$ cat config.mk
export PLATFORM = asap7
export DESIGN_NAME = block_serializer
export DESIGN_NICKNAME = d
export VERILOG_FILES = /design/src/rtl/block_serializer.sv
export SDC_FILE = /design/constraint.sdc
export NUM_CORES = 1
export LEC_CHECK = 0
export BUFFER_PORTS_ARGS = -buffer_cell BUFx2_ASAP7_75t_R
export CAP_MARGIN = 40
export CORE_ASPECT_RATIO = 1.25
export CORE_UTILIZATION = 52
export CORNER = TC
export DETAILED_ROUTE_END_ITERATION = 10
export GPL_TIMING_DRIVEN = 0
export PLACE_DENSITY = 0.79
export SYNTH_ARGS = -nofsm -noshare
export SYNTH_HDL_FRONTEND = slang
export SYNTH_SLANG_ARGS = --single-unit
$ cat constraint.sdc
# times in ps, capacitances in fF
create_clock -name clk -period 280 [get_ports clk]
set_clock_uncertainty 5 [all_clocks]
set_input_delay 28 -clock clk [delete_from_list [all_inputs] [get_ports clk]]
set_output_delay 28 -clock clk [all_outputs]
set_load 1 [all_outputs]
$ cat src/rtl/block_serializer.sv
// block_serializer: parallel-to-serial transmitter.
// A WIDTH-bit block is taken over a load valid/ready handshake and is then
// shifted out one bit per accepted serial cycle, MSB- or LSB-first.
// Ports:
//   clk, clear_b             clock, asynchronous active-low reset
//   load_valid/load_ready    parallel-side handshake
//   parallel_in, lsb_first   block and bit order, sampled at load
//   serial_ready             sink accepts the current bit
//   serial_out/serial_valid  current bit and its qualifier
//   frame_start/frame_end    first / last bit of a frame
//   busy                     frame in progress
//   bit_count                index of the current bit within the frame
module block_serializer #(
    parameter int unsigned WIDTH = 64,
    parameter int unsigned CNT_W = 6
) (
    input  logic             clk,
    input  logic             clear_b,
    input  logic             load_valid,
    output logic             load_ready,
    input  logic [WIDTH-1:0] parallel_in,
    input  logic             lsb_first,
    input  logic             serial_ready,
    output logic             serial_out,
    output logic             serial_valid,
    output logic             frame_start,
    output logic             frame_end,
    output logic             busy,
    output logic [CNT_W-1:0] bit_count
);

    localparam logic [CNT_W-1:0] LAST_IDX = CNT_W'(WIDTH - 1);

    typedef enum logic {
        IDLE  = 1'b0,
        SHIFT = 1'b1
    } state_t;

    state_t           r_state;
    logic [WIDTH-1:0] r_sr;
    logic             r_lsb;
    logic [CNT_W-1:0] r_cnt;

    logic w_shift;
    logic w_last;
    logic w_xfer;
    logic w_load;

    // Handshake decode; load_ready opens in the last transfer cycle so
    // frames can follow each other with no idle cycle.
    assign w_shift    = (r_state == SHIFT);
    assign w_last     = (r_cnt == LAST_IDX);
    assign w_xfer     = w_shift & serial_ready;
    assign load_ready = clear_b & (~w_shift | (w_xfer & w_last));
    assign w_load     = load_valid & load_ready;

    // Serial-side outputs decoded from the registered state
    assign serial_out   = w_shift & (r_lsb ? r_sr[0] : r_sr[WIDTH-1]);
    assign serial_valid = w_shift;
    assign busy         = w_shift;
    assign frame_start  = w_shift & (r_cnt == '0);
    assign frame_end    = w_shift & w_last;
    assign bit_count    = r_cnt;

    // Frame FSM with shift register and bit counter
    always_ff @(posedge clk or negedge clear_b) begin
        if (!clear_b) begin
            r_state <= IDLE;
            r_sr    <= '0;
            r_lsb   <= 1'b0;
            r_cnt   <= '0;
        end else if (w_load) begin
            r_state <= SHIFT;
            r_sr    <= parallel_in;
            r_lsb   <= lsb_first;
            r_cnt   <= '0;
        end else if (w_xfer) begin
            if (w_last) begin
                r_state <= IDLE;
                r_sr    <= '0;
                r_cnt   <= '0;
            end else begin
                r_sr  <= r_lsb ? (r_sr >> 1) : (r_sr << 1);
                r_cnt <= r_cnt + CNT_W'(1);
            end
        end
    end

endmodule

==> results by stage, run 1 <==
Drt:
- The routed layout has 5460 vias.
- The detailed-routing iteration count for the pre-antenna-repair pass is 4.
- Summed over all layers, the routed wires come to 1570 um.
- In this run, the number of DRC markers left after iteration 0 of detailed routing was 160.
- The remaining number of nets flagged by the antenna check after routing is 0.
- The mean number of vias per cell is 6.72.
- The routed length per instance is 1.93 um.
- After detailed routing, the number of remaining DRC violations is 0.

Timing:
- After layout, the worst path uses 105% of the clock period.
- Setup repair after global routing could not meet its margin everywhere.
- The number of pins exceeding their max-slew limit in the final report was 0.
- Based on the critical path, the design can be clocked at up to 3390 MHz.
- The actual transition at the worst max-transition pin is 60.1 ps.
- The total of endpoints with negative setup slack in the final report is 66.
- The normalized max-slew margin is 81.2%.
- The minimum setup slack in the final design is -15.3 ps.
- The tightest hold margin is 3.38 ps.
- The final number of hold-violating endpoints came to 0.
- The shortest period the worst path allows is 295 ps.

Placed design:
- Routability-driven placement finished with a final weighted congestion of 0.537.
- The half-perimeter wire length after placement is 1020 um.
- The number of buffers inserted by port buffering is 80.
- The placed instance area is 72.3 um^2.

Min path:
- The path class of the tightest hold or removal check is in -> reg.
- The launch point of the worst hold path is parallel_in[51].

Synthesis:
- In the post-synthesis netlist, the biggest area contributors are DFFASRHQNx1_ASAP7_75t_R (45%), AO222x2_ASAP7_75t_R (14%), AO21x1_ASAP7_75t_R (7.9%).
- The fraction of post-synthesis cell area in the top cell type by area is 45.4%.
- The post-synthesis cell area is 60.1 um^2.
- The number of warning messages in the yosys log is 1.
- Synthesis produced 411 cells.
- After synthesis, the netlist uses 30 different library cells.
- The cell type with the highest aggregate area in the netlist is DFFASRHQNx1_ASAP7_75t_R.
- The mean instance size in the synthesized netlist is 0.146 um^2.
- In the synthesized netlist the async set-or-reset flop fraction comes to 100%.
- Among all flip-flop cells after synthesis, the most frequent one is DFFASRHQNx1_ASAP7_75t_R.
- The sequential element share of the synthesized area is 45.4%.
- Counting flops and latches in the post-synthesis netlist gives 72.

Layout:
- The fraction of layout cells with a size suffix above 1 is 50.8%.
- The layout overhead on the synthesized area is 45.1%.
- The number of nets in the finished design is 789.
- The total inserted antenna cells is 0.
- The most frequent standard cell in the layout excluding fill and tap cells is BUFx2_ASAP7_75t_R.
- After routing the design area is 87.3 um^2.
- The top cell types in the final layout, fill and taps aside, are BUFx2_ASAP7_75t_R (221), INVx1_ASAP7_75t_R (74), DFFASRHQNx1_ASAP7_75t_R (72), TIEHIx1_ASAP7_75t_R (72).

Job:
- Across the run, the number of max-cap violations was 0.

GRT:
- The number of global-route vias before repair is 5128.
- Entering global routing, the biggest net connects 33 pins.
- The aggregate global-route resource usage is 11.2%.
- The first global-routing pass estimated 2360 um of wire.
- The global route total overflow is 0.

Worst setup path:
- The startpoint type of the worst setup path is a flip-flop.
- In this run the critical register-to-register path is launched from bit_count[3]$_DFFE_PN0P_.
- The slowest stage cell on the critical path is DFFASRHQNx1_ASAP7_75t_R.
- The delay of the slowest cell on the worst path is 71 ps.
- The kind of cell with the highest combined delay on the critical path is compound AO/OA/AOI/OAI gates.
- The worst setup path is captured at a flip-flop.
- The maximum fanout along the worst path is 6.
- The worst setup path startpoint is bit_count[3]$_DFFE_PN0P_.
- Data on the critical path is required at its endpoint by 331 ps.
- The setup check on the worst reg-to-reg path leaves a slack of -15 ps.
- Together, buffers and inverters on the worst path number 2.
- Walking the worst path, the cells encountered are BUFx3 -> OR3x1 -> OA211x2 -> BUFx6f -> OA211x2 -> AO221x2.
- The data arrival time of the critical path is 347 ps.
- The critical path in this run is classified as reg -> reg.
- By instance count, the cell type seen most on the critical path is OA211x2_ASAP7_75t_R.

Pwr:
- The maximum ir drop on the vdd rail is 6620 uV.
- Summed over all cells, the static leakage comes to 0.0690 uW.
- The ratio of total power to cell area is 18100 nW/um^2.

Clock tree:
- The tree is rooted in a BUFx4_ASAP7_75t_R.
- The total number of H-tree levels is 3.
- The clock tree from TritonCTS is built.
- The total CTS buffers is 9.
- The clock reaches the later pin of the worst-skew pair after 63 ps.
- The tree built by TritonCTS fans out to 72 sinks.
- The clock passes through at most 2 buffers.
- The clock edge transition at the registers on the reported setup and hold paths is 24 ps.

Die:
- In this run the core area contains 44 standard-cell rows.
- The initial core utilization is 53.0%.
- In this run the count of I/O pins placed on the die edge is 81.
- The core region is 114 um^2.
- The die is 14.0 um tall.
- The die boundary width is 11.6 um.
- The die covers 163 um^2.

Status:
- The final reports fail on negative setup slack.
- The run finished, with violations left.
## logic make-up (layout without fill, tap and decap cells)
kind of cell,after synthesis,after routing,synth area share (%)
buffers and inverters,110,353,10.7
DFF,72,72,45.4
xor gates and xnor gates,3,3,0.800
AOI/OAI and AO/OA,142,142,30.7
other,1,72,0.0727
and+or+nand+nor,83,83,12.3
## sequential cells by signal (all words and copies together) (netlist names)
register / cells
r_lsb: 1
bit_count: 6
busy: 1
r_sr: 64
## power by group
part	leakage (uW)	total, uW	switching [uW]	internal (uW)
clock	0.00228	221	106	114
combinational	0.0553	817	373	444
sequential	0.0114	539	95.9	443
## tightest hold or removal path, stage by stage
cell                 delay, ps
BUFx2_ASAP7_75t_R           15
BUFx2_ASAP7_75t_R           18
AO221x2_ASAP7_75t_R         27
## final timing paths
| check | depth (start not counted) | end |
|---|---|---|
| min reg2reg | 2 | r_sr[63]$_DFFE_PN0P_ |
| min | 3 | r_sr[51]$_DFFE_PN0P_ |
| max reg2reg | 6 | r_sr[18]$_DFFE_PN0P_ |
| min in group asynchronous | 4 | bit_count[1]$_DFFE_PN0P_ |
| max | 6 | r_sr[18]$_DFFE_PN0P_ |
| max in group asynchronous | 4 | r_sr[44]$_DFFE_PN0P_ |
## synth_stat cells (3+ instances only)
cell / count
AO221x2_ASAP7_75t_R: 13
NOR2x1_ASAP7_75t_R: 54
XNOR2x2_ASAP7_75t_R: 3
BUFx3_ASAP7_75t_R: 5
DFFASRHQNx1_ASAP7_75t_R: 72
INVx1_ASAP7_75t_R: 74
OA211x2_ASAP7_75t_R: 17
OR3x1_ASAP7_75t_R: 3
NAND2x1_ASAP7_75t_R: 16
AO222x2_ASAP7_75t_R: 48
AO21x1_ASAP7_75t_R: 54
AOI21x1_ASAP7_75t_R: 3
BUFx2_ASAP7_75t_R: 26
## metal layers
layer | wire length, um | up-vias | part of all wire [%] | track usage [%]
M4 | 164 | 69 | 10 | 2.09
M1 | - | 2022 | - | -
M5 | 55 | 0 | 3.5 | 3.85
M6 | 0 | 0 | 0 | 0
M7 | 0 | - | 0 | 0
M3 | 844 | 462 | 54 | 23.7
M2 | 507 | 2907 | 32 | 24.7
## layout make-up
| cell class | count | area (um^2) |
|---|---|---|
| repair buffers | 229 | 18.5 |
| inverters | 75 | 3.30 |
| clock inverters | 1 | 0.0729 |
| tie cells | 72 | 3.15 |
| fillers | 524 | 26.3 |
| flip-flops and latches | 72 | 27.3 |
| clock buffers | 15 | 1.75 |
| multi-input cells | 228 | 26.4 |
| plain buffers | 33 | 4.27 |
| well taps | 88 | 2.57 |
## what timing repair did
action	in CTS	in global routing
resized for setup	26	20
endpoints found under the setup margin	60	68
gates cloned	3	2
pin swaps	12	24
endpoints found under the hold margin	79	39
setup buffers	16	5
hold buffers	83	39
## through the flow
stage	setup TNS, ps	worst slack, ps	std cells	power (uW)	util [%]
after floorplan	0	0.878	482	1130	-
after global placement	-8160	-123	650	1240	63.1
after detailed placement	-1594	-32.7	652	1250	63.7
after CTS	-48.1	-10.4	768	1530	72.7
after global routing	-743	-21.3	813	1620	76.9
final	-342	-15.3	813	1580	76.9
No activity file was read; power rests on OpenSTA's default activity.
==> inputs of run 2 (changes only) <==
- CORE_UTILIZATION: 52 -> 53
- CTS_BUF_LIST: not set -> BUFx4_ASAP7_75t_R BUFx8_ASAP7_75t_R
- PLACE_DENSITY: 0.79 -> 0.8
==> run 2 against run 1 <==
  * Count of clock-buffer cells in the layout fell by 4
  * Setup slack improved by 1.4 ps
  * Critical path type unchanged
  * Core utilization rose by 3.0 points
  * Clock power fell by 9%
  * Sequential cell count did not move
  * Largest power group unchanged
  * The flow still finishes with violations (negative setup slack)
  * Sequential share of layout area fell by 0.14 points
  * Combinational power rose by 0.6%
  * Critical path depth did not move
  * Total power fell by 1.0%
  * Die area fell by 1.6%
  * Via count barely moved
==> results by stage, run 2 (same netlist as run 1, synthesis figures left out) <==
Status:
- Run status: finished, violations left (unchanged).
- Failing checks: negative setup slack (unchanged).

Layout:
- The most frequent standard cell in the layout excluding fill and tap cells is BUFx2_ASAP7_75t_R (unchanged).
- The number of nets in the finished design is 793 (was 789).
- The layout overhead on the synthesized area came to 45.8% (was 45.1%).
- The total inserted antenna cells is 0 (unchanged).
- Top library cells by usage in the layout, fill and taps aside: BUFx2_ASAP7_75t_R (214), INVx1_ASAP7_75t_R (74), DFFASRHQNx1_ASAP7_75t_R (72), TIEHIx1_ASAP7_75t_R (72) (was BUFx2_ASAP7_75t_R (221), INVx1_ASAP7_75t_R (74), DFFASRHQNx1_ASAP7_75t_R (72), TIEHIx1_ASAP7_75t_R (72)).
- The final-layout fill cell count came to 517 (was 524).
- The fraction of layout cells with a size suffix above 1 came to 51.3% (was 50.8%).
- The flip-flop count of the largest register after layout is 64 (unchanged).
- The non-filler instance count after layout is 815 (was 813).
- The register containing the most flip-flops in the final layout is r_sr (unchanged).
- The final design area excluding fillers is 87.7 um^2 (was 87.3 um^2).

Timing:
- RSZ-0062 raised after global routing: true (unchanged).
- The total of endpoints with negative setup slack in the final report came to 52 (was 66).
- The final number of hold-violating endpoints is 0 (unchanged).
- The shortest period the worst path allows was 294 ps (was 295 ps).
- The tightest hold margin is 2.24 ps (was 3.38 ps).
- The normalized max-slew margin came to 77.1% (was 81.2%).
- The minimum setup slack in the final design is -13.8 ps (was -15.3 ps).
- The final period utilization was 105% (about the same).
- The actual transition at the worst max-transition pin is 73.3 ps (was 60.1 ps).
- The number of pins exceeding their max-slew limit in the final report is 0 (unchanged).
- The sum of negative setup slack is -207 ps (was -342 ps).
- The maximum clock frequency is 3400 MHz (was 3390 MHz).

GRT:
- The global-route wire length before repair is 2430 um (was 2360 um).
- The number of global-route vias before repair is 5158 (was 5128).
- The pin count of the biggest net entering global routing is 28 (was 33).
- The aggregate global-route resource usage is 11.5% (was 11.2%).
- The global route total overflow was 0 (unchanged).

Placed design:
- The pre-CTS worst setup slack is -90.1 ps (was -32.7 ps).
- The half-perimeter wire length after placement is 1010 um (was 1020 um).
- The number of buffers inserted by port buffering is 80 (unchanged).
- The instance count after placement with tap cells included is 651 (was 652).
- The placed instance area is 72.4 um^2 (was 72.3 um^2).
- The final RePlAce weighted congestion was 0.540 (was 0.537).

Clock tree:
- The source-to-sink clock delay at the later pin of the worst-skew pair came to 65 ps (was 63 ps).
- The clock edge transition at the registers on the reported setup and hold paths is 24 ps (about the same).
- The clock tree from TritonCTS is built (unchanged).
- The number of clock sinks is 72 (unchanged).
- The total number of H-tree levels is 3 (unchanged).
- The maximum buffer depth of the clock tree is 2 (unchanged).
- The buffer cell driving the clock tree root was BUFx4_ASAP7_75t_R (unchanged).
- The total CTS buffers is 9 (unchanged).

Die:
- The chip height is 13.9 um (was 14.0 um).
- The die boundary width is 11.5 um (was 11.6 um).
- The row count is 43 (was 44).
- The placeable core region is 110 um^2 (was 114 um^2).
- The full die area is 160 um^2 (was 163 um^2).
- The initial core utilization is 54.8% (was 53.0%).
- The count of pins on the block boundary is 81 (unchanged).

Worst setup path:
- The start of the worst register-to-register path is bit_count[1]$_DFFE_PN0P_ (was bit_count[3]$_DFFE_PN0P_).
- The slowest stage cell on the critical path is DFFASRHQNx1_ASAP7_75t_R (unchanged).
- The maximum fanout along the worst path is 7 (was 6).
- The delay of the slowest cell on the worst path is 69 ps (was 71 ps).
- The critical path class is reg -> reg (unchanged).
- The kind of cell with the highest combined delay on the critical path is compound AO/OA/AOI/OAI gates (unchanged).
- The critical path capture point type is a flip-flop (unchanged).
- CP cell instances: BUFx3 -> OR3x1 -> OA211x2 -> BUFx6f -> OA211x2 -> AO221x2 (unchanged).
- The startpoint type of the worst setup path is a flip-flop (unchanged).
- The most numerous cell on the critical path is OA211x2_ASAP7_75t_R (unchanged).
- The data arrival time of the critical path is 347 ps (about the same).
- The worst setup path startpoint is bit_count[1]$_DFFE_PN0P_ (was bit_count[3]$_DFFE_PN0P_).
- The buffering stage count on the worst path with inverters included is 2 (unchanged).
- The endpoint required time on the critical path is 333 ps (was 331 ps).

Drt:
- The via count came to 5462 (was 5460).
- The total routed wirelength is 1530 um (was 1570 um).
- The routed length per instance came to 1.88 um (was 1.93 um).
- The remaining number of nets flagged by the antenna check after routing was 0 (unchanged).
- The mean number of vias per cell is 6.70 (was 6.72).
- The detailed-routing iteration count for the pre-antenna-repair pass was 6 (was 4).
- The violation count after the first detailed-routing iteration is 153 (was 160).
- The DRC violation count after routing came to 0 (unchanged).

Pwr:
- The maximum ir drop on the vdd rail is 8640 uV (was 6620 uV).
- The ratio of total power to cell area was 17800 nW/um^2 (was 18100 nW/um^2).
- The cell leakage power is 0.0692 uW (was 0.0690 uW).

Min path:
- The launch point of the worst hold path is parallel_in[2] (was parallel_in[51]).
- The class of the tightest hold or removal check is in -> reg (unchanged).

Job:
- The number of max-cap violations came to 0 (unchanged).
## run 2: worst paths after layout
kind	end	slack (ps)	depth (start not counted)
worst max-delay path	r_sr[33]$_DFFE_PN0P_	-14	6
worst min-delay path	r_sr[2]$_DFFE_PN0P_	2	3
worst max register to register	r_sr[33]$_DFFE_PN0P_	-14	6
worst min register to register	r_sr[63]$_DFFE_PN0P_	72	2
max in group asynchronous	busy$_DFFE_PN0P_	198	6
min in group asynchronous	r_sr[54]$_DFFE_PN0P_	8	4
## run 2: layout make-up
class                      count  area, um^2  area share, %
clock buffer                  11        1.27           1.45
timing repair buffer         234        19.2           21.9
tie                           72        3.15           3.59
sequential                    72        27.3           31.1
tap                           86        2.51           2.86
inverter                      75        3.30           3.76
buffer                        32        4.23           4.82
clock inverter                 5       0.365          0.416
multi-input combinational    228        26.4           30.1
## run 2: timing repair
action / in CTS / in global routing
hold buffers: 105 / 19
endpoints found under the hold margin: 96 / 19
pin swaps: 5 / 24
setup buffers: 12 / 6
endpoints found under the setup margin: 65 / 68
gates cloned: 1 / 8
resized for setup: 28 / 39
## run 2: tightest hold or removal path: stages
cell and delay (ps):
BUFx2_ASAP7_75t_R 15, BUFx2_ASAP7_75t_R 18, AO222x2_ASAP7_75t_R 25
## run 2: metrics by stage
stage | utilization, % | total power (uW)
after floorplan | - | 1130
after global placement | 65.2 | 1240
after detailed placement | 66.0 | 1250
after CTS | 76.1 | 1510
after global routing | 79.9 | 1610
final | 79.9 | 1560
## run 2: report_power, final
part	total (uW)	leakage, uW	internal (uW)	switching [uW]
logic	822	0.0559	449	373
clock network	202	0.00194	88.3	113
registers	536	0.0114	442	93.6
total	1560	0.0692	980	580
## run 2: routing by layer
| layer | track usage (%) | wire length (um) | vias to the layer above |
|---|---|---|---|
| M6 | 0 | 0 | 0 |
| M1 | - | - | 2030 |
| M3 | 24.2 | 800 | 453 |
| M2 | 25.2 | 510 | 2917 |
| M5 | 3.97 | 64 | 0 |
| M4 | 3.02 | 158 | 62 |
| M7 | 0 | 0 | - |
==> inputs of run 3 (changes only) <==
- ABC_AREA: not set -> 1
- CORE_UTILIZATION: 53 -> 54
- SLEW_MARGIN: not set -> 10
==> run 3 against run 2 <==
  * The run still ends with negative setup slack unresolved
  * Wire length is 25% higher
  * Synthesized cell count rose by 54%
  * Sequential power up 23%
  * Setup slack got worse by 12 ps
  * Global-route usage decreased by 0.057 points
  * Via count is 23% higher
  * Cell area up 22%
  * Non-clock buffer count rose by 31
  * Synthesized area grew 30%
  * Sequential cell count unchanged
  * Critical path type unchanged
  * Critical endpoint is now r_sr[26]$_DFFE_PN0P_
  * Highest routed layer unchanged
==> results by stage, run 3 <==
Worst setup path:
- The register-to-register setup slack came to -26 ps (was -14 ps).
- The critical path class is reg -> reg (unchanged).
- The startpoint type of the worst setup path is a flip-flop (unchanged).
- The start of the worst register-to-register path was bit_count[2]$_DFFE_PN0P_ (was bit_count[1]$_DFFE_PN0P_).
- The critical path capture point type is a flip-flop (unchanged).
- The reg-to-reg endpoint is r_sr[26]$_DFFE_PN0P_ (was r_sr[33]$_DFFE_PN0P_).
- The number of cells traversed by the worst register-to-register path is 9 (was 6).
- The data arrival time of the critical path is 346 ps (was 347 ps).
- The endpoint required time on the critical path is 321 ps (was 333 ps).
- The maximum fanout along the worst path is 10 (was 7).

Synthesis:
- The simple logic cell fraction of the synthesized area is 36.4% (was 12.3%).
- The mean instance size in the synthesized netlist is 0.124 um^2 (was 0.146 um^2).
- The fraction of post-synthesis cell area in the top cell type by area was 34.8% (was 45.4%).
- The sequential element share of the synthesized area came to 34.8% (was 45.4%).
- The most instantiated library cell after synthesis is NAND2x1_ASAP7_75t_R (was INVx1_ASAP7_75t_R).
- The arithmetic-cell share of the synthesized area counting full adders, half adders and majority gates is 0% (unchanged).
- The number of warning messages in the yosys log is 1 (unchanged).
- The cell type with the highest aggregate area in the netlist is DFFASRHQNx1_ASAP7_75t_R (unchanged).
- The post-synthesis xor/xnor area fraction came to 0.205% (was 0.800%).
- The post-synthesis cell area is 78.4 um^2 (was 60.1 um^2).
- Largest cells by area after synthesis: DFFASRHQNx1_ASAP7_75t_R (35%), NAND2x1_ASAP7_75t_R (16%), OAI21x1_ASAP7_75t_R (10%) (was DFFASRHQNx1_ASAP7_75t_R (45%), AO222x2_ASAP7_75t_R (14%), AO21x1_ASAP7_75t_R (7.9%)).
- The share of the synthesized area in compound gates (AO/OA/AOI/OAI) is 20.6% (was 30.7%).
- The most used flip-flop cell after synthesis was DFFASRHQNx1_ASAP7_75t_R (unchanged).
- The unique cell type count in the Yosys netlist is 24 (was 30).
- The share of synthesized registers carrying an async set or reset is 100% (unchanged).
- Synth cell count leaders: NAND2x1_ASAP7_75t_R (146), DFFASRHQNx1_ASAP7_75t_R (72), OAI21x1_ASAP7_75t_R (67), AO21x1_ASAP7_75t_R (50), OR3x1_ASAP7_75t_R (50) (was INVx1_ASAP7_75t_R (74), DFFASRHQNx1_ASAP7_75t_R (72), AO21x1_ASAP7_75t_R (54), NOR2x1_ASAP7_75t_R (54), AO222x2_ASAP7_75t_R (48)).
- The number of synthesized register bits is 72 (unchanged).
- The gate count after technology mapping is 631 (was 411).
- The main combinational cell family by area after synthesis is simple AND/OR/NAND/NOR gates (was compound AO/OA/AOI/OAI gates).

Layout:
- The total inserted antenna cells is 0 (unchanged).
- The fraction of layout cells with a size suffix above 1 is 44.9% (was 51.3%).
- Top library cells by usage in the layout, fill and taps aside: BUFx2_ASAP7_75t_R (229), NAND2x1_ASAP7_75t_R (141), DFFASRHQNx1_ASAP7_75t_R (72), TIEHIx1_ASAP7_75t_R (72), OAI21x1_ASAP7_75t_R (67) (was BUFx2_ASAP7_75t_R (214), INVx1_ASAP7_75t_R (74), DFFASRHQNx1_ASAP7_75t_R (72), TIEHIx1_ASAP7_75t_R (72)).
- The final design area excluding fillers is 107 um^2 (was 87.7 um^2).
- The number of nets in the finished design is 1034 (was 793).
- The layout overhead on the synthesized area is 36.9% (was 45.8%).
- The flip-flop count of the largest register after layout was 64 (unchanged).
- The register containing the most flip-flops in the final layout was r_sr (unchanged).
- The share of the core filled with cells was 75.5% (was 79.9%).
- The most frequent standard cell in the layout excluding fill and tap cells is BUFx2_ASAP7_75t_R (unchanged).

Drt:
- The routed length per instance was 1.80 um (was 1.88 um).
- The M3 layer wire length in the routed design is 1040 um (was 800 um).
- The total routed wirelength was 1920 um (was 1530 um).
- The detailed-routing iteration count for the pre-antenna-repair pass is 4 (was 6).
- The M2 routed wirelength after detailed routing is 622 um (was 510 um).
- The mean number of vias per cell is 6.32 (was 6.70).
- The via count is 6739 (was 5462).
- The wire length on M4 is 188 um (was 158 um).
- The top metal layer carrying routed signals was M5 (unchanged).
- The violation count after the first detailed-routing iteration was 108 (was 153).
- The remaining number of nets flagged by the antenna check after routing was 0 (unchanged).
- The DRC violation count after routing is 0 (unchanged).

Pwr:
- The maximum ir drop on the vdd rail came to 11200 uV (was 8640 uV).
- The total power of the final layout is 2120 uW (was 1560 uW).
- The cell leakage power is 0.0841 uW (was 0.0692 uW).
- The ratio of total power to cell area is 19800 nW/um^2 (was 17800 nW/um^2).

Die:
- The die boundary width is 12.8 um (was 11.5 um).
- The full die area is 198 um^2 (was 160 um^2).
- The row count is 49 (was 43).
- The count of pins on the block boundary is 81 (unchanged).
- The chip height is 15.5 um (was 13.9 um).
- The placeable core region is 142 um^2 (was 110 um^2).
- The initial core utilization is 55.1% (was 54.8%).

Min path:
- The class of the tightest hold or removal check is in -> async (was in -> reg).

Placed design:
- The final RePlAce weighted congestion is 0.567 (was 0.540).
- The number of buffers inserted by port buffering is 80 (unchanged).
- The half-perimeter wire length after placement is 1250 um (was 1010 um).
- The placed instance area is 90.6 um^2 (was 72.4 um^2).
- The pre-CTS worst setup slack is -44.7 ps (was -90.1 ps).

Status:
- Run status: finished, violations left (unchanged).
- Failing checks: negative setup slack (unchanged).

Timing:
- RSZ-0062 raised after global routing: true (unchanged).
- The maximum clock frequency is 3270 MHz (was 3400 MHz).
- The minimum setup slack in the final design is -25.5 ps (was -13.8 ps).
- The final period utilization is 109% (was 105%).
- The shortest period the worst path allows came to 306 ps (was 294 ps).
- The total of endpoints with negative setup slack in the final report was 74 (was 52).
- The normalized max-slew margin is 48.0% (was 77.1%).
- The actual transition at the worst max-transition pin is 166 ps (was 73.3 ps).
- The tightest hold margin is 0.876 ps (was 2.24 ps).
- The final number of hold-violating endpoints is 0 (unchanged).
- The number of pins exceeding their max-slew limit in the final report came to 0 (unchanged).

Clock tree:
- The total number of H-tree levels is 3 (unchanged).
- The source-to-sink clock delay at the later pin of the worst-skew pair came to 64 ps (was 65 ps).
- The maximum buffer depth of the clock tree is 2 (unchanged).
- The total CTS buffers is 9 (unchanged).
- The clock edge transition at the registers on the reported setup and hold paths came to 25 ps (was 24 ps).
- The buffer cell driving the clock tree root is BUFx4_ASAP7_75t_R (unchanged).
- The clock tree from TritonCTS was built (unchanged).
- The number of clock sinks is 72 (unchanged).

GRT:
- The global-route wire length before repair is 2990 um (was 2430 um).
- The global route total overflow is 0 (unchanged).
- The pin count of the biggest net entering global routing is 41 (was 28).
- The number of global-route vias before repair was 6594 (was 5158).
- The aggregate global-route resource usage is 11.5% (about the same).

Job:
- The number of max-cap violations was 0 (unchanged).
## run 3: through the flow
stage | instances | TNS [ps]
6_report | 1067 | -1317
3_3_place_gp | 880 | -7177
4_1_cts | 1050 | -814
5_1_grt | 1067 | -1975
2_1_floorplan | 702 | -650
3_5_place_dp | 881 | -2718
## run 3: repair_timing
action                                  in CTS  in global routing
gates cloned                                 1                  3
endpoints found under the hold margin      101                  1
setup buffers                               23                 14
hold buffers                               131                  1
endpoints found under the setup margin      75                 75
pin swaps                                   12                  3
gates resized for setup                     34                 16
## run 3: where the power goes
group	internal [uW]	total, uW	switching (uW)	leakage, uW
sequential	526	657	131	0.0128
combinational	681	1270	588	0.0696
clock	86.3	198	112	0.00178
total	1290	2120	831	0.0841
## run 3: metal layers
metal  track usage, %  up-vias
M7                  0        -
M4               2.14       65
M6                  0        0
M5               3.71        0
M2               24.7     3606
M1                  -     2629
M3               25.1      439
## run 3: area by class of cell
cell class / count / area (um^2)
multi-input combinational: 471 / 45.2
fill: 665 / 34.9
sequential: 72 / 27.3
timing repair buffer: 252 / 19.9
buffer: 45 / 5.29
tie: 72 / 3.15
tap: 98 / 2.86
inverter: 41 / 1.97
clock buffer: 12 / 1.30
clock inverter: 3 / 0.219
timing repair inverter: 1 / 0.0875
## run 3: how the worst max path moves through the flow
stage                                         from                        to  slack, ps  cells past startpoint
after floorplan           bit_count[1]$_DFFE_PN0P_      r_sr[29]$_DFFE_PN0P_        -13                      9
after global placement                     clear_b  bit_count[5]$_DFFE_PN0P_       -105                      6
after detailed placement  bit_count[1]$_DFFE_PN0P_      r_sr[62]$_DFFE_PN0P_        -45                      9
after CTS                 bit_count[2]$_DFFE_PN0P_      r_sr[30]$_DFFE_PN0P_        -15                      8
after global routing      bit_count[2]$_DFFE_PN0P_      r_sr[26]$_DFFE_PN0P_        -33                      9
final                     bit_count[2]$_DFFE_PN0P_      r_sr[26]$_DFFE_PN0P_        -26                      9
## run 3: logic make-up after synthesis
family,Yosys count
other,1
buffers and inverters,87
AOI/OAI and AO/OA,151
xor gates and xnor gates,1
DFF,72
and+or+nand+nor,319
## run 3: critical path, stage by stage, from the launching register on
cell	delay, ps
DFFASRHQNx1_ASAP7_75t_R	74
NOR2x2_ASAP7_75t_R	24
NAND3x2_ASAP7_75t_R	25
OAI21x1_ASAP7_75t_R	21
NAND2x1_ASAP7_75t_R	18
OAI21x1_ASAP7_75t_R	23
BUFx6f_ASAP7_75t_R	33
BUFx12f_ASAP7_75t_R	23
OR2x2_ASAP7_75t_R	24
NAND2x1_ASAP7_75t_R	14
